## src/rtl/serial_adder_pkg.sv

```systemverilog
// serial_adder_pkg: shared FSM state type, mode constants and counter sizing for serial_adder_array.
package serial_adder_pkg;
   typedef enum logic {
      SA_IDLE = 1'b0,
      SA_RUN  = 1'b1
   } sa_state_e;
   localparam logic SA_ADD = 1'b0;
   localparam logic SA_SUB = 1'b1;
   function automatic int cnt_w(input int width);
      return ($clog2(width) < 1) ? 1 : $clog2(width);
   endfunction
endpackage

```

## src/rtl/serial_adder_lane.sv

```systemverilog
// serial_adder_lane: one bit-serial add/sub lane; overflow register only with SERIAL_ADDER_OVF_EN.
module serial_adder_lane
   import serial_adder_pkg::*;
(
   input  logic clk,
   input  logic rst_n,
   input  logic accept,
   input  logic first,
   input  logic last,
   input  logic sub,
   input  logic in1,
   input  logic in2,
   output logic sum,
   output logic ovf
);
   logic r_mode;
   logic r_carry;
   logic r_sum;
   logic w_mode;
   logic w_cin;
   logic w_b;
   logic w_s;
   logic w_cout;
   // On the start beat the fresh sub bit acts as both mode and carry-in (two's-complement negate).
   assign w_mode = first ? sub : r_mode;
   assign w_cin  = first ? sub : r_carry;
   assign w_b    = in2 ^ w_mode;
   assign w_s    = in1 ^ w_b ^ w_cin;
   assign w_cout = (in1 & w_b) | (in1 & w_cin) | (w_b & w_cin);
   always_ff @(posedge clk or negedge rst_n) begin
      if (!rst_n) begin
         r_mode  <= SA_ADD;
         r_carry <= 1'b0;
         r_sum   <= 1'b0;
      end else if (accept) begin
         r_sum   <= w_s;
         r_carry <= last ? 1'b0 : w_cout;
         if (first) r_mode <= sub;
      end
   end
   assign sum = r_sum;
`ifdef SERIAL_ADDER_OVF_EN
   logic r_ovf;
   always_ff @(posedge clk or negedge rst_n) begin
      if (!rst_n) r_ovf <= 1'b0;
      else if (accept && last) r_ovf <= w_cin ^ w_cout;
   end
   assign ovf = r_ovf;
`else
   assign ovf = 1'b0;
`endif
endmodule

```

## src/rtl/serial_adder_array.sv

```systemverilog
// serial_adder_array: CHANNELS bit-serial add/sub lanes sharing one word-framing controller.
// Define SERIAL_ADDER_OVF_EN to build per-lane signed overflow; otherwise ovf is tied to 0.
module serial_adder_array
   import serial_adder_pkg::*;
#(
   parameter int CHANNELS = 4,
   parameter int WIDTH    = 8
) (
   input  logic                clk,
   input  logic                rst_n,
   input  logic                start,
   input  logic                in_valid,
   input  logic [CHANNELS-1:0] sub,
   input  logic [CHANNELS-1:0] in1,
   input  logic [CHANNELS-1:0] in2,
   output logic [CHANNELS-1:0] sum,
   output logic                sum_valid,
   output logic                sum_last,
   output logic                busy,
   output logic [CHANNELS-1:0] ovf
);
   localparam int CW = cnt_w(WIDTH);
   sa_state_e r_state;
   sa_state_e w_state_nxt;
   logic [CW-1:0] r_cnt;
   logic r_sum_valid;
   logic r_sum_last;
   logic w_run;
   logic w_first;
   logic w_accept;
   logic w_last;
   assign w_run    = (r_state == SA_RUN);
   assign w_first  = in_valid & start;
   assign w_accept = in_valid & (start | w_run);
   // A start beat always begins a new word, so it can never be the MSB of the old one.
   assign w_last   = in_valid & ~start & w_run & (r_cnt == CW'(WIDTH - 1));
   always_ff @(posedge clk or negedge rst_n) begin
      if (!rst_n) r_state <= SA_IDLE;
      else r_state <= w_state_nxt;
   end
   always_comb begin
      w_state_nxt = r_state;
      w_state_nxt = w_first ? SA_RUN : (w_last ? SA_IDLE : r_state);
   end
   always_ff @(posedge clk or negedge rst_n) begin
      if (!rst_n) begin
         r_cnt       <= '0;
         r_sum_valid <= 1'b0;
         r_sum_last  <= 1'b0;
      end else begin
         r_sum_valid <= w_accept;
         r_sum_last  <= w_last;
         if (w_first) r_cnt <= CW'(1);
         else if (w_accept) r_cnt <= w_last ? '0 : r_cnt + 1'b1;
      end
   end
   assign busy      = w_run;
   assign sum_valid = r_sum_valid;
   assign sum_last  = r_sum_last;
   for (genvar g = 0; g < CHANNELS; g++) begin : g_lane
      serial_adder_lane u_lane (
         .clk    (clk),
         .rst_n  (rst_n),
         .accept (w_accept),
         .first  (w_first),
         .last   (w_last),
         .sub    (sub[g]),
         .in1    (in1[g]),
         .in2    (in2[g]),
         .sum    (sum[g]),
         .ovf    (ovf[g])
      );
   end
endmodule

```

## config.mk

```make
export PLATFORM = ihp-sg13g2
export DESIGN_NAME = serial_adder_array
export DESIGN_NICKNAME = d
export VERILOG_FILES = /design/src/rtl/serial_adder_pkg.sv /design/src/rtl/serial_adder_lane.sv /design/src/rtl/serial_adder_array.sv
export SDC_FILE = /design/constraint.sdc
export NUM_CORES = 1
export LEC_CHECK = 0
export ABC_AREA = 1
export ABC_CLOCK_PERIOD_IN_PS = 1000
export BUFFER_PORTS_ARGS = -buffer_cell sg13g2_buf_1
export CORE_AREA = 20 20 83 86
export CTS_BUF_LIST = sg13g2_buf_2
export DETAILED_ROUTE_END_ITERATION = 8
export DIE_AREA = 0 0 103 106
export GPL_TIMING_DRIVEN = 0
export PLACE_DENSITY = 0.79
export SYNTH_ARGS = -nofsm -noshare
export SYNTH_HDL_FRONTEND = slang
export SYNTH_SLANG_ARGS = --single-unit
```

## constraint.sdc

```tcl
create_clock -name clk -period 1 [get_ports clk]
set_input_delay 0.15 -clock clk [delete_from_list [all_inputs] [get_ports clk]]
set_output_delay 0.15 -clock clk [all_outputs]
set_load 0.03 [all_outputs]
```

## ihp-sg13g2_excerpts/config.mk

```make
# From ihp-sg13g2/config.mk (excerpt)
# A value set with ?= is a default, which the design's own settings replace.
export DONT_USE_CELLS += \
sg13g2_lgcp_1 \
sg13g2_sighold \
sg13g2_slgcp_1 \
sg13g2_dfrbp_2
export IO_PLACER_V ?= Metal2
export IO_PLACER_H ?= Metal3
export MIN_ROUTING_LAYER    ?= Metal2
export MAX_ROUTING_LAYER    ?= Metal5
```

## ihp-sg13g2_excerpts/tech.lef

```lef
# From ihp-sg13g2/lef/sg13g2_tech.lef (excerpt)
LAYER Metal1
  TYPE ROUTING ;
  DIRECTION HORIZONTAL ;
  PITCH 0.42 ;
  WIDTH 0.16 ;
END Metal1
LAYER Metal2
  TYPE ROUTING ;
  DIRECTION VERTICAL ;
  PITCH 0.48 ;
  WIDTH 0.20 ;
END Metal2
LAYER Metal3
  TYPE ROUTING ;
  DIRECTION HORIZONTAL ;
  PITCH 0.42 ;
  WIDTH 0.20 ;
END Metal3
LAYER Metal4
  TYPE ROUTING ;
  DIRECTION VERTICAL ;
  PITCH 0.48 ;
  WIDTH 0.20 ;
END Metal4
LAYER Metal5
  TYPE ROUTING ;
  DIRECTION HORIZONTAL ;
  PITCH 0.42 ;
  WIDTH 0.20 ;
END Metal5
# From ihp-sg13g2/lef/sg13g2_stdcell.lef (excerpt)
SITE CoreSite
  CLASS CORE ;
  SIZE 0.48 BY 3.78 ;
END CoreSite
```

## ihp-sg13g2_excerpts/setRC.tcl

```tcl
# From ihp-sg13g2/setRC.tcl (excerpt)
# kohm/um and pF/um, for estimates until the routed wires are extracted.
set_layer_rc -layer Metal2 -resistance 2.53519E-03 -capacitance 1.69121E-04
set_layer_rc -layer Metal3 -resistance 1.54329E-03 -capacitance 1.82832E-04
set_layer_rc -layer Metal4 -resistance 6.31424E-04 -capacitance 1.66454E-04
set_layer_rc -layer Metal5 -resistance 6.84051E-04 -capacitance 8.57431E-05
set_wire_rc -signal -resistance 2.07259E-03 -capacitance 1.73072E-04
set_wire_rc -clock -resistance 2.48603E-03 -capacitance 1.44812E-04
```

## ihp-sg13g2_excerpts/cells.lib

```liberty
/* Excerpt of the cell library that the flow read, with its values unchanged. Cells: for some kinds
   of gate, the type with the most total area after synthesis of run 1. Some cells of the worst
   setup path after layout of run 1 are included. Some of that path's arcs have their delay table,
   with only the index points near the path's slews and loads. Everything else is left out. */
/* ihp-sg13g2/lib/sg13g2_stdcell_typ_1p20V_25C.lib */
library (sg13g2_stdcell_typ_1p20V_25C) {
  delay_model : table_lookup;
  capacitive_load_unit (1,pf);
  leakage_power_unit : "1pW";
  time_unit : "1ns";
  voltage_unit : "1V";
  input_threshold_pct_fall : 50;
  input_threshold_pct_rise : 50;
  nom_temperature : 25;
  nom_voltage : 1.2;
  output_threshold_pct_fall : 50;
  output_threshold_pct_rise : 50;
  slew_lower_threshold_pct_fall : 20;
  slew_lower_threshold_pct_rise : 20;
  slew_upper_threshold_pct_fall : 80;
  slew_upper_threshold_pct_rise : 80;
  operating_conditions (sg13g2_stdcell_typ_1p20V_25C) {
    process : 1;
    temperature : 25;
    voltage : 1.2;
  }
  lu_table_template (TIMING_DELAY_7x7ds1) {
    variable_1 : input_net_transition;
    variable_2 : total_output_net_capacitance;
  }
  cell (sg13g2_buf_4) {
    area : 14.5152;
    pin (X) {
      direction : "output";
      function : "A";
      timing () {
        related_pin : "A";
        timing_sense : positive_unate;
        timing_type : combinational;
        cell_rise (TIMING_DELAY_7x7ds1) {
          index_1 ("0.0186, 0.0966");
          index_2 ("0.001, 0.0936, 0.156");
          values ( \
            "0.0708627, 0.146472, 0.190494", \
            "0.112562, 0.189354, 0.233147" \
          );
        }
        cell_fall (TIMING_DELAY_7x7ds1) {
          index_1 ("0.0186, 0.0966, 0.174");
          index_2 ("0.001, 0.0936");
          values ( \
            "0.0624446, 0.126646", \
            "0.0998451, 0.165055", \
            "0.124525, 0.191821" \
          );
        }
      }
    }
    pin (A) {
      direction : "input";
      capacitance : 0.00370215;
    }
  }
  cell (sg13g2_buf_8) {
    area : 23.5872;
    pin (X) {
      direction : "output";
      function : "A";
      timing () {
        related_pin : "A";
        timing_sense : positive_unate;
        timing_type : combinational;
        cell_rise (TIMING_DELAY_7x7ds1) {
          index_1 ("0.0186, 0.0966");
          index_2 ("0.001, 0.1872, 0.312");
          values ( \
            "0.0558704, 0.128711, 0.172578", \
            "0.0936785, 0.167695, 0.211413" \
          );
        }
      }
    }
    pin (A) {
      direction : "input";
      capacitance : 0.00856578;
    }
  }
  cell (sg13g2_dfrbpq_1) {
    area : 48.9888;
    cell_leakage_power : 510.516;
    pin (Q) {
      direction : "output";
      function : "IQ";
    }
    pin (CLK) {
      direction : "input";
      capacitance : 0.00276968;
    }
    pin (D) {
      direction : "input";
      capacitance : 0.00141962;
    }
    pin (RESET_B) {
      direction : "input";
      capacitance : 0.00508666;
    }
    ff (IQ,IQN) {
      clear : "RESET_B'";
      clocked_on : "CLK";
      next_state : "D";
    }
  }
  cell (sg13g2_inv_1) {
    area : 5.4432;
    cell_leakage_power : 63.0032;
    pin (Y) {
      direction : "output";
      function : "!(A)";
    }
    pin (A) {
      direction : "input";
      capacitance : 0.00286745;
    }
  }
  cell (sg13g2_inv_8) {
    area : 18.144;
    pin (Y) {
      direction : "output";
      function : "!(A)";
      timing () {
        related_pin : "A";
        timing_sense : negative_unate;
        timing_type : combinational;
        cell_fall (TIMING_DELAY_7x7ds1) {
          index_1 ("0.0186, 0.0966");
          index_2 ("0.001, 0.1872, 0.312");
          values ( \
            "0.0159371, 0.0723144, 0.107146", \
            "0.0310848, 0.117886, 0.155919" \
          );
        }
      }
    }
    pin (A) {
      direction : "input";
      capacitance : 0.0224507;
    }
  }
  cell (sg13g2_nand2_1) {
    area : 7.2576;
    cell_leakage_power : 81.2456;
    pin (Y) {
      direction : "output";
      function : "!(A*B)";
    }
    pin (A) {
      direction : "input";
      capacitance : 0.00288593;
    }
    pin (B) {
      direction : "input";
      capacitance : 0.00297812;
    }
  }
  cell (sg13g2_nand2_2) {
    area : 10.8864;
    pin (Y) {
      direction : "output";
      function : "!(A*B)";
      timing () {
        related_pin : "B";
        timing_sense : negative_unate;
        timing_type : combinational;
        cell_fall (TIMING_DELAY_7x7ds1) {
          index_1 ("0.0186, 0.0966, 0.174");
          index_2 ("0.001, 0.0468");
          values ( \
            "0.0335398, 0.133185", \
            "0.0573555, 0.170153", \
            "0.0707263, 0.201703" \
          );
        }
      }
    }
    pin (A) {
      direction : "input";
      capacitance : 0.00559162;
    }
    pin (B) {
      direction : "input";
      capacitance : 0.00571313;
    }
  }
  cell (sg13g2_nand3_1) {
    area : 9.072;
    pin (Y) {
      direction : "output";
      function : "!(A*B*C)";
      timing () {
        related_pin : "B";
        timing_sense : negative_unate;
        timing_type : combinational;
        cell_fall (TIMING_DELAY_7x7ds1) {
          index_1 ("0.0966, 0.174");
          index_2 ("0.001, 0.0234");
          values ( \
            "0.0793009, 0.223065", \
            "0.0964369, 0.254611" \
          );
        }
      }
    }
    pin (A) {
      direction : "input";
      capacitance : 0.00287977;
    }
    pin (B) {
      direction : "input";
      capacitance : 0.00300949;
    }
    pin (C) {
      direction : "input";
      capacitance : 0.00297917;
    }
  }
  cell (sg13g2_nor2_2) {
    area : 10.8864;
    pin (Y) {
      direction : "output";
      function : "!(A+B)";
      timing () {
        related_pin : "A";
        timing_sense : negative_unate;
        timing_type : combinational;
        cell_rise (TIMING_DELAY_7x7ds1) {
          index_1 ("0.0186, 0.0966");
          index_2 ("0.0234, 0.039, 0.0648");
          values ( \
            "0.106203, 0.15156, 0.226241", \
            "0.136898, 0.183051, 0.258155" \
          );
        }
      }
    }
    pin (A) {
      direction : "input";
      capacitance : 0.00580332;
    }
    pin (B) {
      direction : "input";
      capacitance : 0.00560432;
    }
  }
}
```

Cells and area after synthesis of run 1, for the excerpt's cell types
{ "synth_cells_by_type": {"columns": ["cell", "n", "total_area_um2"], "rows": [
  ["dfrbpq_1", 18, 881.8],
  ["nand2_1", 70, 508.0],
  ["nand3_1", 23, 208.7],
  ["inv_1", 12, 65.3],
  ["nand2_2", 5, 54.4],
  ["buf_8", 1, 23.6],
  ["inv_8", 1, 18.1],
  ["nor2_2", 1, 10.9],
  ["types not in the excerpt (10)", 22, 217.7],
  ["all cells", 153, 1988.6]
]} }

Worst setup path after layout of run 1, arc by arc
Loads are pin plus wire capacitance. Wire resistance can move a delay away from a plain table lookup.
{ "layout_launch": {"kind": "input to register", "port_arrival_ns": 0.1500} }
{ "layout_arcs": {"columns": ["cell", "pins", "edges", "input_wire_delay_ns", "input_slew_ns", "output_load_pF", "arc_delay_ns", "out_arrival_ns"], "rows": [
  ["buf_4", "A to X", "rise to rise", 0.0001, 0.0001, 0.0382, 0.0908, 0.2409],
  ["nand2_2", "B to Y", "rise to fall", 0.0009, 0.0523, 0.0134, 0.0723, 0.3140],
  ["buf_8", "A to X", "fall to fall", 0.0001, 0.0545, 0.0178, 0.0860, 0.4002],
  ["buf_4", "A to X", "fall to fall", 0.0002, 0.0232, 0.0465, 0.0957, 0.4960],
  ["nand2_2", "B to Y", "fall to rise", 0.0010, 0.0491, 0.0157, 0.0576, 0.5546],
  ["buf_8", "A to X", "rise to rise", 0.0001, 0.0484, 0.0662, 0.0946, 0.6493],
  ["inv_8", "A to Y", "rise to fall", 0.0030, 0.0460, 0.0178, 0.0272, 0.6795],
  ["buf_4", "A to X", "fall to fall", 0.0002, 0.0174, 0.0481, 0.0942, 0.7739],
  ["nor2_2", "A to Y", "fall to rise", 0.0004, 0.0500, 0.0252, 0.1236, 0.8979],
  ["nand3_1", "B to Y", "rise to fall", 0.0002, 0.1197, 0.0054, 0.1132, 1.0112],
  ["nand2_1", "A to Y", "fall to rise", 0.0001, 0.0766, 0.0024, 0.0433, 1.0546]
]} }
{ "layout_capture": {"arrival_ns": 1.0546, "t_required_ns": 1.0870, "path_slack_ns": 0.0324} }

==> impl_results.md, run 1 <==
- Count of buffers inserted at the top-level ports: 22
- Mean cell area of the mapped netlist: 13.0 um2
- Max-fanout violation count: 0
- Residual overflow from global routing: 0
- Top cells by area, synth: sg13g2_dfrbpq_1 (44%), sg13g2_nand2_1 (26%), sg13g2_nand3_1 (10%)
- Slew at the pin closest to its max-slew limit: 0.255 ns
- Series of cell instances along the critical path: buf_4, nand2_2, buf_8, buf_4, nand2_2, buf_8, inv_8, buf_4, nor2_2, nand3_1, nand2_1
- Core area: 0.00377 mm2
- Area of the die: 0.0109 mm2
- Max stage delay cell, worst path: sg13g2_nor2_2
- Reg-to-reg critical path endpoint: g_lane[1].u_lane.r_carry$_DFFE_PN0P_
- Detail Placement HPWL: 3150 um
- Maximum root-to-sink buffer count: 2
- Unique masters post-synth: 18
- Final design area excluding fillers: 0.00233 mm2
- Antenna diode instance count: 0
- Final hold violation count: 0
- Remaining design rule violation count: 0
- Clock skew after layout: 0.00948 ns
- Endpoint required time on the critical path: 1.09 ns
- Category of the worst setup path launch point: input pin
- Pin count of the biggest net entering global routing: 9
- Overall routing resource usage: 5.41%
- Standard-cell rows: 16
- H-tree level count: 2
- Post-layout utilization of the core: 61.7%
- I/O pins: 27
- Number of global-route vias before repair: 1052
- Crit-path max cell delay: 0.12 ns
- Wire length of the first global-routing pass: 6290 um
- Final critical-path share of the clock period: 96.8%
- Peak ir drop on the vdd network: 32.8 mV
- Width of the die: 103 um
- Initial antenna violation count: 0
- RR Startpoint: busy$_DFFE_PN0P_
- Number of clock sinks seen by CTS: 18
- Clock tree from TritonCTS: done
- Yosys warning count: 1
- Remaining max-slew budget at the tightest pin: 89.8%
- Yosys reg bits: 18
- Status: complete, no violations
- Reg2Reg Setup Slack: 0.06 ns
- TritonCTS buffer count: 5
- Num tapcells: 0
- Final period demand of the worst path: 0.968 ns
- Highest attainable clock frequency: 1030 MHz
- Final RePlAce weighted congestion: 0.496
- Worst Path Max Fanout: 8
- Starting utilization of the core area: 52.7%
- PwrDens: 806 mW/mm2
- Number of violations reported at the end of detailed-routing iteration 0: 97
- Vias post-DR: 1056
- Seq/Total Area, Yosys: 44.3%
- Critical path class: input pin to flop
- Ratio of routed vias to standard cells: 5.50
- Post-synth top flop: sg13g2_dfrbpq_1
- Routed WL: 4060 um
- Launching element of the worst setup path: start
- Nets@finish: 208
- Arrival time at the worst endpoint: 1.05 ns
- Synthesis-to-layout area growth: 17.1%
- Clock Tree Root: sg13g2_buf_2
- Pleak: 0.0991 uW
- Hold Buf Count CTS: 0
- Class of the tightest hold or removal check: input pin to flop
- Cell type contributing the most total cell area after synthesis: sg13g2_dfrbpq_1
- Last element of the critical path: g_lane[1].u_lane.r_carry$_DFFE_PN0P_
- Depth of the most critical reg-to-reg path: 8
- Endpoints failing setup: 0
- Max-capacitance violation count: 0
- Synth top area share: 44.3%
- Total power: 1880 uW
- Slew Limit Fails: 0
- Crit end category: flop
- Routed wire length per instance: 21.2 um
- Synthesized area: 0.00199 mm2
- Most numerous cell in the Yosys netlist: sg13g2_nand2_1
- Clock-pin slew on the worst setup and hold paths: 0.06 ns
- Remaining number of nets flagged by the antenna check after routing: 0
- Clock latency on the worst-skew pair: 0.20 ns
- Detailed Routing Iterations Pass 1: 4
- Fraction of final layout cells with drive strength greater than 1: 10.9%
- Number of standard cells after synthesis: 153
- Most used standard cells in the synthesized netlist: sg13g2_nand2_1 (70), sg13g2_nand3_1 (23), sg13g2_dfrbpq_1 (18), sg13g2_inv_1 (12), sg13g2_buf_1 (8)
- Most frequent cell on the critical path: sg13g2_buf_4
- Placed Instance Area: 0.00221 mm2
- Die height: 106 um
[cell usage in the layout (no fill, tap or decap)]
cell | netlist | routed
sg13g2_nand2_1 | 70 | 69
sg13g2_buf_2 | 0 | 5
sg13g2_a21o_1 | 1 | 1
sg13g2_a21oi_1 | 1 | 1
sg13g2_tielo | 1 | 4
sg13g2_o21ai_1 | 3 | 3
sg13g2_nor2_2 | 1 | 1
sg13g2_inv_8 | 1 | 1
sg13g2_nand4_1 | 1 | 1
sg13g2_dfrbpq_2 | 0 | 1
sg13g2_buf_1 | 8 | 32
sg13g2_xnor2_1 | 4 | 4
sg13g2_buf_4 | 0 | 4
sg13g2_nand2b_1 | 1 | 1
sg13g2_nor3_2 | 1 | 1
sg13g2_nand2_2 | 5 | 6
sg13g2_buf_8 | 1 | 2
sg13g2_dfrbpq_1 | 18 | 17
sg13g2_nand3_1 | 23 | 23
sg13g2_nor3_1 | 1 | 1
sg13g2_inv_1 | 12 | 14
[logic make-up (layout without fill, tap and decap cells)]
group	Yosys count	after routing	synth area share (%)
AND/OR/NAND/NOR	103	103	41.6
buffers and inverters	22	58	8.30
flip-flops	18	18	44.3
AO/OA/AOI/OAI	5	5	2.46
XOR/XNOR	4	4	2.92
other	1	4	0.365
[area by class of cell]
| type | instances | area (um2) |
|---|---|---|
| Fill cell | 218 | 1450 |
| Clock inverter | 2 | 10.9 |
| Multi-Input combinational cell | 112 | 938 |
| Tie cell | 4 | 29.0 |
| Clock buffer | 5 | 45.4 |
| Inverter | 13 | 83.5 |
| Sequential cell | 18 | 884 |
| Buffer | 9 | 81.6 |
| Timing Repair Buffer | 29 | 256 |
[worst max-delay path, delay by kind of cell]
family	cells	cell delay [ns]
buffers and inverters	6	0.49
and+or+nand+nor	5	0.40
[routing by layer]
metal / global-route usage (%) / routed length [um]
Metal2: 14.4 / 2110
Metal3: 8.20 / 1780
Metal4: 0 / 173
Metal5: 0 / 0
[through the flow]
stage                     std cells   TNS, ns  setup WS [ns]  hold slack [ns]
after floorplan                 156         0          0.117            0.224
after global placement          178    -0.597         -0.123            0.280
after detailed placement        183     -5.33         -0.652            0.284
after CTS                       191         0        0.00455            0.162
after global routing            192  -0.00680       -0.00680            0.133
final                           192         0         0.0323            0.155
[sequential cells by signal, indices dropped and copies added (netlist names)]
| signal | count |
|---|---|
| busy | 1 |
| r_cnt | 3 |
| g_lane.u_lane.r_mode | 4 |
| g_lane.u_lane.r_carry | 4 |
| sum_valid | 1 |
| g_lane.u_lane.sum | 4 |
| sum_last | 1 |
[repair_timing]
item                                   4_1_cts  5_1_grt
setup buffers                                1        1
endpoints found under the hold margin        0        0
pin swaps                                    2        3
setup endpoints to repair                   11        4
resized for setup                            8        5
[report_power, final]
part | internal [uW] | switching (uW)
Clock | 105 | 166
Sequential | 1130 | 39.3
Combinational | 166 | 272
[how the worst min path moves through the flow]
stage / end / cells past startpoint / slack [ns] / from
6_report: sum_last$_DFF_PN0_ / 2 / 0.16 / start
5_1_grt: sum_last$_DFF_PN0_ / 2 / 0.13 / start
4_1_cts: sum_last$_DFF_PN0_ / 2 / 0.16 / start
3_5_place_dp: r_cnt[2]$_DFFE_PN0P_ / 2 / 0.28 / r_cnt[2]$_DFFE_PN0P_
3_3_place_gp: g_lane[0].u_lane.sum$_DFFE_PN0P_ / 2 / 0.28 / g_lane[0].u_lane.sum$_DFFE_PN0P_
2_1_floorplan: sum_last$_DFF_PN0_ / 1 / 0.22 / start
(Power assumes the default switching activity.)
==> inputs of run 2 (changes only) <==
--- a/config.mk
+++ b/config.mk
@@ -7,7 +7,7 @@
 export LEC_CHECK = 0
 export ABC_AREA = 1
 export ABC_CLOCK_PERIOD_IN_PS = 1000
-export BUFFER_PORTS_ARGS = -buffer_cell sg13g2_buf_1
+export BUFFER_PORTS_ARGS = -buffer_cell sg13g2_buf_4
 export CORE_AREA = 20 20 83 86
 export CTS_BUF_LIST = sg13g2_buf_2
 export DETAILED_ROUTE_END_ITERATION = 8
==> run 2 against run 1 <==
Net effect: die area stayed put; sequential cell count stayed put; power is 2.6% higher; via count is 2.9% higher; critical path type is now flop to flop; largest cell class unchanged.
==> impl_results.md, run 2 (synthesis gave the netlist of run 1 again) <==
- Arrival time at the worst endpoint: 1.02 ns (-0.03 ns)
- Worst Path Max Fanout: 8 (unchanged)
- Starting utilization of the core area: 52.7% (unchanged)
- Number of violations reported at the end of detailed-routing iteration 0: 76 (-22%)
- Number of global-route vias before repair: 1110 (+5.5%)
- Routed WL: 4280 um (+5.3%)
- Detailed Routing Iterations Pass 1: 4 (unchanged)
- # Post-CTS Setup Buffers: 0 (-1)
- Placed Instance Area: 0.00237 mm2 (+7.2%)
- Clock Tree Root: sg13g2_buf_2
- Clock latency on the worst-skew pair: 0.19 ns (about the same)
- Slew at the pin closest to its max-slew limit: 0.246 ns (-0.00847 ns)
- Worst slack after detailed placement: -0.372 ns (+0.280 ns)
- Remaining design rule violation count: 0 (unchanged)
- Vias post-DR: 1087 (+2.9%)
- Final hold slack: 0.143 ns (-0.0118 ns)
- Ratio of routed vias to standard cells: 5.72 (+4.0%)
- Width of the die: 103 um (unchanged)
- Fraction of final layout cells with drive strength greater than 1: 21.6% (+11 points)
- Most frequent cell on the critical path: sg13g2_nand2_2
- Pin count of the biggest net entering global routing: 9 (unchanged)
- Series of cell instances along the critical path: nand2_2, nand2_2, buf_8, inv_8, buf_4, nor2_2, nand3_1, nand2_1
- Highest attainable clock frequency: 1060 MHz (+3.0%)
- Critical path class: flop to flop
- Final period demand of the worst path: 0.939 ns (-0.0284 ns)
- Leading cell type in the layout, fill and taps excluded: sg13g2_nand2_1
- Nets@finish: 206 (-0.96%)
- Setup repair after global routing missed its margin: false
- PwrDens: 784 mW/mm2 (-2.7%)
- Wire length of the first global-routing pass: 6900 um (+9.6%)
- Maximum root-to-sink buffer count: 2 (unchanged)
- Final critical-path share of the clock period: 93.9% (-2.8 points)
- Detail Placement HPWL: 3500 um (+11%)
- Post-layout utilization of the core: 65.0% (+3.3 points)
- Worst setup margin: 0.0608 ns (+0.0284 ns)
- Leading cell types in the layout, fill and taps excluded: sg13g2_nand2_1 (69), sg13g2_nand3_1 (23), sg13g2_buf_4 (23)
- Endpoint required time on the critical path: 1.08 ns (about the same)
- Final design area excluding fillers: 0.00245 mm2 (+5.4%)
- Hold Buf Count CTS: 0 (unchanged)
- Overall routing resource usage: 5.90% (+0.48 points)
- Count of buffers inserted at the top-level ports: 22 (unchanged)
- Max stage delay cell, worst path: sg13g2_dfrbpq_2
- Standard-cell rows: 16 (unchanged)
- Peak ir drop on the vdd network: 32.9 mV (+0.14%)
- Num tapcells: 0 (unchanged)
- Synthesis-to-layout area growth: 23.4%
- Clock skew after layout: 0.00729 ns (-0.00219 ns)
- Antenna diode instance count: 0 (unchanged)
- TritonCTS buffer count: 5 (unchanged)
- Class of the tightest hold or removal check: input pin to asynchronous set/reset pin
- Total Neg Setup Slack: 0 ns (unchanged)
- Category of the worst setup path launch point: flop
- Core area: 0.00377 mm2 (unchanged)
- Residual overflow from global routing: 0 (unchanged)
- Final hold violation count: 0 (unchanged)
- Clock tree from TritonCTS: done
- Remaining number of nets flagged by the antenna check after routing: 0 (unchanged)
- Critical path's top delay family: simple AND/OR/NAND/NOR gates
- Number of fill cells: 193 (-11%)
- Final RePlAce weighted congestion: 0.497 (+0.24%)
- Crit end category: flop
- Status: complete, no violations
- Max-fanout violation count: 0 (unchanged)
- Max-capacitance violation count: 0 (unchanged)
- Area of the die: 0.0109 mm2 (unchanged)
- Routed wire length per instance: 22.5 um (+6.4%)
- Number of clock sinks seen by CTS: 18 (unchanged)
- Endpoints failing setup: 0 (unchanged)
- Remaining max-slew budget at the tightest pin: 90.2% (+0.34 points)
- Pleak: 0.0993 uW (+0.22%)
- H-tree level count: 2 (unchanged)
- I/O pins: 27 (unchanged)
- Crit-path max cell delay: 0.21 ns (+0.09 ns)
- Slew Limit Fails: 0 (unchanged)
- Initial antenna violation count: 0 (unchanged)
- Die height: 106 um (unchanged)
- Clock-pin slew on the worst setup and hold paths: 0.06 ns (about the same)
- Buf+Inv Stages, Crit Path: 3 (-3)
-- run 2: changes by cell type in the layout (fill, tap and decap cells not counted) --
cell and delta:
sg13g2_buf_1 -22, sg13g2_buf_2 +1, sg13g2_buf_4 +19
-- run 2: area by class of cell --
class / count / area [um2] / area share (%)
Multi-Input combinational cell: 112 / 938 / 38.2
Sequential cell: 18 / 884 / 36.0
Timing Repair Buffer: 27 / 381 / 15.5
Inverter: 13 / 83.5 / 3.40
Buffer: 9 / 81.6 / 3.33
Clock buffer: 5 / 45.4 / 1.85
Tie cell: 4 / 29.0 / 1.18
Clock inverter: 2 / 10.9 / 0.444
-- run 2: worst paths after layout --
kind | start | endpoint | slack (ns) | cells past startpoint
worst min-delay path | rst_n | r_cnt[2]$_DFFE_PN0P_ | 0.14 | 1
worst min register to register | g_lane[2].u_lane.sum$_DFFE_PN0P_ | g_lane[2].u_lane.sum$_DFFE_PN0P_ | 0.30 | 2
worst max-delay path | busy$_DFFE_PN0P_ | g_lane[1].u_lane.r_carry$_DFFE_PN0P_ | 0.06 | 8
max in group asynchronous | rst_n | busy$_DFFE_PN0P_ | 0.55 | 2
worst max register to register | busy$_DFFE_PN0P_ | g_lane[1].u_lane.r_carry$_DFFE_PN0P_ | 0.06 | 8
min in group clk | start | sum_last$_DFF_PN0_ | 0.15 | 2
-- run 2: per-layer routing --
metal / global-route usage [%] / wire (um) / vias up
Metal1: - / - / 559
Metal2: 16.1 / 2240 / 480
Metal3: 8.29 / 1730 / 48
Metal4: 0.460 / 300 / 0
Metal5: 0 / 0 / -
-- run 2: stage by stage --
step | cells | total power, uW
6_report | 190 | 1920
5_1_grt | 190 | 2020
4_1_cts | 190 | 1930
3_5_place_dp | 183 | 1660
3_3_place_gp | 178 | 1620
2_1_floorplan | 156 | 1470
-- run 2: power breakdown --
part | total (uW) | internal, uW | switching, uW
Sequential | 1170 | 1130 | 38.4
Combinational | 493 | 209 | 284
Clock | 265 | 105 | 160
Total | 1920 | 1440 | 482
-- run 2: repair_timing --
| item | 4_1_cts | 5_1_grt |
|---|---|---|
| endpoints found under the setup margin | 9 | 5 |
| hold endpoints to repair | 0 | 0 |
| gates resized for setup | 6 | 2 |
| pin swaps | 1 | 2 |
==> inputs of run 3 (changes only) <==
--- a/config.mk
+++ b/config.mk
@@ -7,13 +7,15 @@
 export LEC_CHECK = 0
 export ABC_AREA = 1
 export ABC_CLOCK_PERIOD_IN_PS = 1000
-export BUFFER_PORTS_ARGS = -buffer_cell sg13g2_buf_4
+export BUFFER_PORTS_ARGS = -buffer_cell sg13g2_buf_2
+export CAP_MARGIN = 40
 export CORE_AREA = 20 20 83 86
 export CTS_BUF_LIST = sg13g2_buf_2
 export DETAILED_ROUTE_END_ITERATION = 8
 export DIE_AREA = 0 0 103 106
 export GPL_TIMING_DRIVEN = 0
 export PLACE_DENSITY = 0.79
+export SLEW_MARGIN = 30
 export SYNTH_ARGS = -nofsm -noshare
 export SYNTH_HDL_FRONTEND = slang
 export SYNTH_SLANG_ARGS = --single-unit
==> run 3 against run 2 <==
Net effect: critical path type is now input pin to flop; via count down 1.7%; routed wire length down 4.2%; maximum frequency down 2.4%; largest cell class unchanged; register-to-register slack about the same; die area unchanged.
==> impl_results.md, run 3 (synthesis gave the netlist of run 1 again) <==
- Final period demand of the worst path: 0.963 ns (+0.0235 ns)
- Overall routing resource usage: 5.58% (-0.32 points)
- Arrival time at the worst endpoint: 1.05 ns (+0.03 ns)
- Nets@finish: 207 (+0.49%)
- Routed wire length per instance: 21.5 um (-4.7%)
- Detail Placement HPWL: 3310 um (-5.4%)
- Clock-pin slew on the worst setup and hold paths: 0.06 ns (about the same)
- Combinational power share: 23.9% (-1.7 points)
- Category of the worst setup path launch point: input pin
- Final hold violation count: 0 (unchanged)
- Leading cell type in the layout, fill and taps excluded: sg13g2_nand2_1
- Worst slack after detailed placement: -0.575 ns (-0.204 ns)
- Detailed Routing Iterations Pass 1: 4 (unchanged)
- Die height: 106 um (unchanged)
- Wire length of the first global-routing pass: 6530 um (-5.3%)
- Depth of the most critical reg-to-reg path: 8 (unchanged)
- Clock skew after layout: 0.00991 ns (+0.00262 ns)
- Leading cell types in the layout, fill and taps excluded: sg13g2_nand2_1 (69), sg13g2_buf_2 (27), sg13g2_nand3_1 (23)
- Reg-to-reg critical path endpoint: g_lane[1].u_lane.r_carry$_DFFE_PN0P_
- Worst Path Max Fanout: 8 (unchanged)
- Pleak: 0.0989 uW (-0.43%)
- Clock Tree Root: sg13g2_buf_2
- Final RePlAce weighted congestion: 0.496 (-0.14%)
- Setup repair after global routing missed its margin: false
- TritonCTS buffer count: 5 (unchanged)
- Clock share of power: 14.4% (+0.6 points)
- Post-layout utilization of the core: 62.1% (-2.9 points)
- Residual overflow from global routing: 0 (unchanged)
- Endpoints failing setup: 0 (unchanged)
- Critical path class: input pin to flop
- H-tree level count: 2 (unchanged)
- Max-capacitance violation count: 0 (unchanged)
- Core area: 0.00377 mm2 (unchanged)
- Number of violations reported at the end of detailed-routing iteration 0: 85 (+12%)
- Highest attainable clock frequency: 1040 MHz (-2.4%)
- Clock latency on the worst-skew pair: 0.20 ns (about the same)
- Number of global-route vias before repair: 1075 (-3.2%)
- Slew at the pin closest to its max-slew limit: 0.246 ns (-0.000835 ns)
- PwrDens: 806 mW/mm2 (+2.8%)
- Area of the die: 0.0109 mm2 (unchanged)
- Starting utilization of the core area: 52.7% (unchanged)
- Final critical-path share of the clock period: 96.3% (+2.4 points)
- Num tapcells: 0 (unchanged)
- RR Startpoint: busy$_DFFE_PN0P_
- Ratio of routed vias to standard cells: 5.60 (-2.2%)
- Remaining number of nets flagged by the antenna check after routing: 0 (unchanged)
- I/O pins: 27 (unchanged)
- Launching element of the worst setup path: in_valid
- Maximum root-to-sink buffer count: 2 (unchanged)
- Peak ir drop on the vdd network: 14.6 mV (-56%)
- Crit end category: flop
- Synthesis-to-layout area growth: 17.9%
- Number of clock sinks seen by CTS: 18 (unchanged)
- Pin count of the biggest net entering global routing: 9 (unchanged)
- Worst setup margin: 0.0372 ns (-0.0235 ns)
- Clock tree from TritonCTS: done
- Endpoint required time on the critical path: 1.08 ns (about the same)
- Max-fanout violation count: 0 (unchanged)
- Class of the tightest hold or removal check: input pin to asynchronous set/reset pin
- Sequential power share: 61.7% (+1.1 points)
- Reg2Reg Setup Slack: 0.06 ns (about the same)
- Initial antenna violation count: 0 (unchanged)
- Slew Limit Fails: 0 (unchanged)
- Remaining max-slew budget at the tightest pin: 90.2% (about the same)
- Width of the die: 103 um (unchanged)
- Fraction of final layout cells with drive strength greater than 1: 20.9% (-0.64 points)
- Vias post-DR: 1069 (-1.7%)
- Switching share of power: 25.4% (+0.38 points)
- Count of buffers inserted at the top-level ports: 22 (unchanged)
- Internal power summed over all cells: 1410 uW (-2.3%)
- Remaining design rule violation count: 0 (unchanged)
- Total Neg Setup Slack: 0 ns (unchanged)
- Standard-cell rows: 16 (unchanged)
- Total net switching power: 481 uW (-0.29%)
- Status: complete, no violations
- Routed WL: 4100 um (-4.2%)
- Antenna diode instance count: 0 (unchanged)
-- run 3: cell types whose count changed in the layout (fill, tap and decap cells not counted), sizes merged --
cell | before | now
buf | 41 | 42
-- run 3: per-layer routing --
| layer | vias up | track usage (%) | routed length [um] |
|---|---|---|---|
| Metal5 | - | 0 | 0 |
| Metal4 | 0 | 0 | 152 |
| Metal3 | 34 | 8.16 | 1720 |
| Metal2 | 473 | 15.2 | 2220 |
| Metal1 | 562 | - | - |
-- run 3: how the worst max path moves through the flow --
stage	to	slack [ns]	cells past startpoint
4_1_cts	g_lane[1].u_lane.r_carry$_DFFE_PN0P_	0.01	11
3_3_place_gp	g_lane[0].u_lane.r_carry$_DFFE_PN0P_	-0.05	8
2_1_floorplan	g_lane[0].u_lane.r_carry$_DFFE_PN0P_	0.12	6
6_report	g_lane[1].u_lane.r_carry$_DFFE_PN0P_	0.04	11
3_5_place_dp	g_lane[1].u_lane.r_carry$_DFFE_PN0P_	-0.58	11
5_1_grt	g_lane[1].u_lane.r_carry$_DFFE_PN0P_	0.0006	8
-- run 3: cell type report --
| class | count | area (um2) |
|---|---|---|
| multi-input combinational | 112 | 938 |
| inverter | 13 | 83.5 |
| buffer | 9 | 81.6 |
| sequential | 18 | 882 |
| tie | 4 | 29.0 |
| clock inverter | 2 | 10.9 |
| timing repair buffer | 28 | 274 |
| clock buffer | 5 | 45.4 |
| fill | 218 | 1430 |
-- run 3: repair_timing --
item | in CTS | in global routing
hold buffers | 0 | 0
endpoints found under the setup margin | 11 | 3
gates resized for setup | 7 | 1
pin swaps | 3 | 0
setup buffers | 1 | 0
-- run 3: metrics by stage --
stage / std cells / hold WS [ns] / power (uW) / cell area (um2)
3_5_place_dp: 183 / 0.283 / 1620 / 2250
6_report: 191 / 0.165 / 1890 / 2340
4_1_cts: 191 / 0.156 / 1890 / 2340
3_3_place_gp: 178 / 0.280 / 1580 / 2210
5_1_grt: 191 / 0.133 / 1980 / 2340
2_1_floorplan: 156 / 0.224 / 1470 / 2010
-- run 3: critical path: stages --
cell	delay, ns
sg13g2_buf_2	0.10
sg13g2_nand2_2	0.08
sg13g2_buf_8	0.09
sg13g2_buf_4	0.10
sg13g2_nand2_2	0.06
sg13g2_buf_8	0.10
sg13g2_inv_8	0.03
sg13g2_buf_4	0.09
sg13g2_nor2_2	0.11
sg13g2_nand3_1	0.10
sg13g2_nand2_1	0.05
-- run 3: power by group through the flow --
stage / sequential (uW) / combinational (uW) / clock [uW]
2_1_floorplan: 1180 / 296 / 0
5_1_grt: 1170 / 499 / 312
3_5_place_dp: 1180 / 436 / 0
4_1_cts: 1170 / 449 / 278
3_3_place_gp: 1180 / 406 / 0
6_report: 1170 / 452 / 272
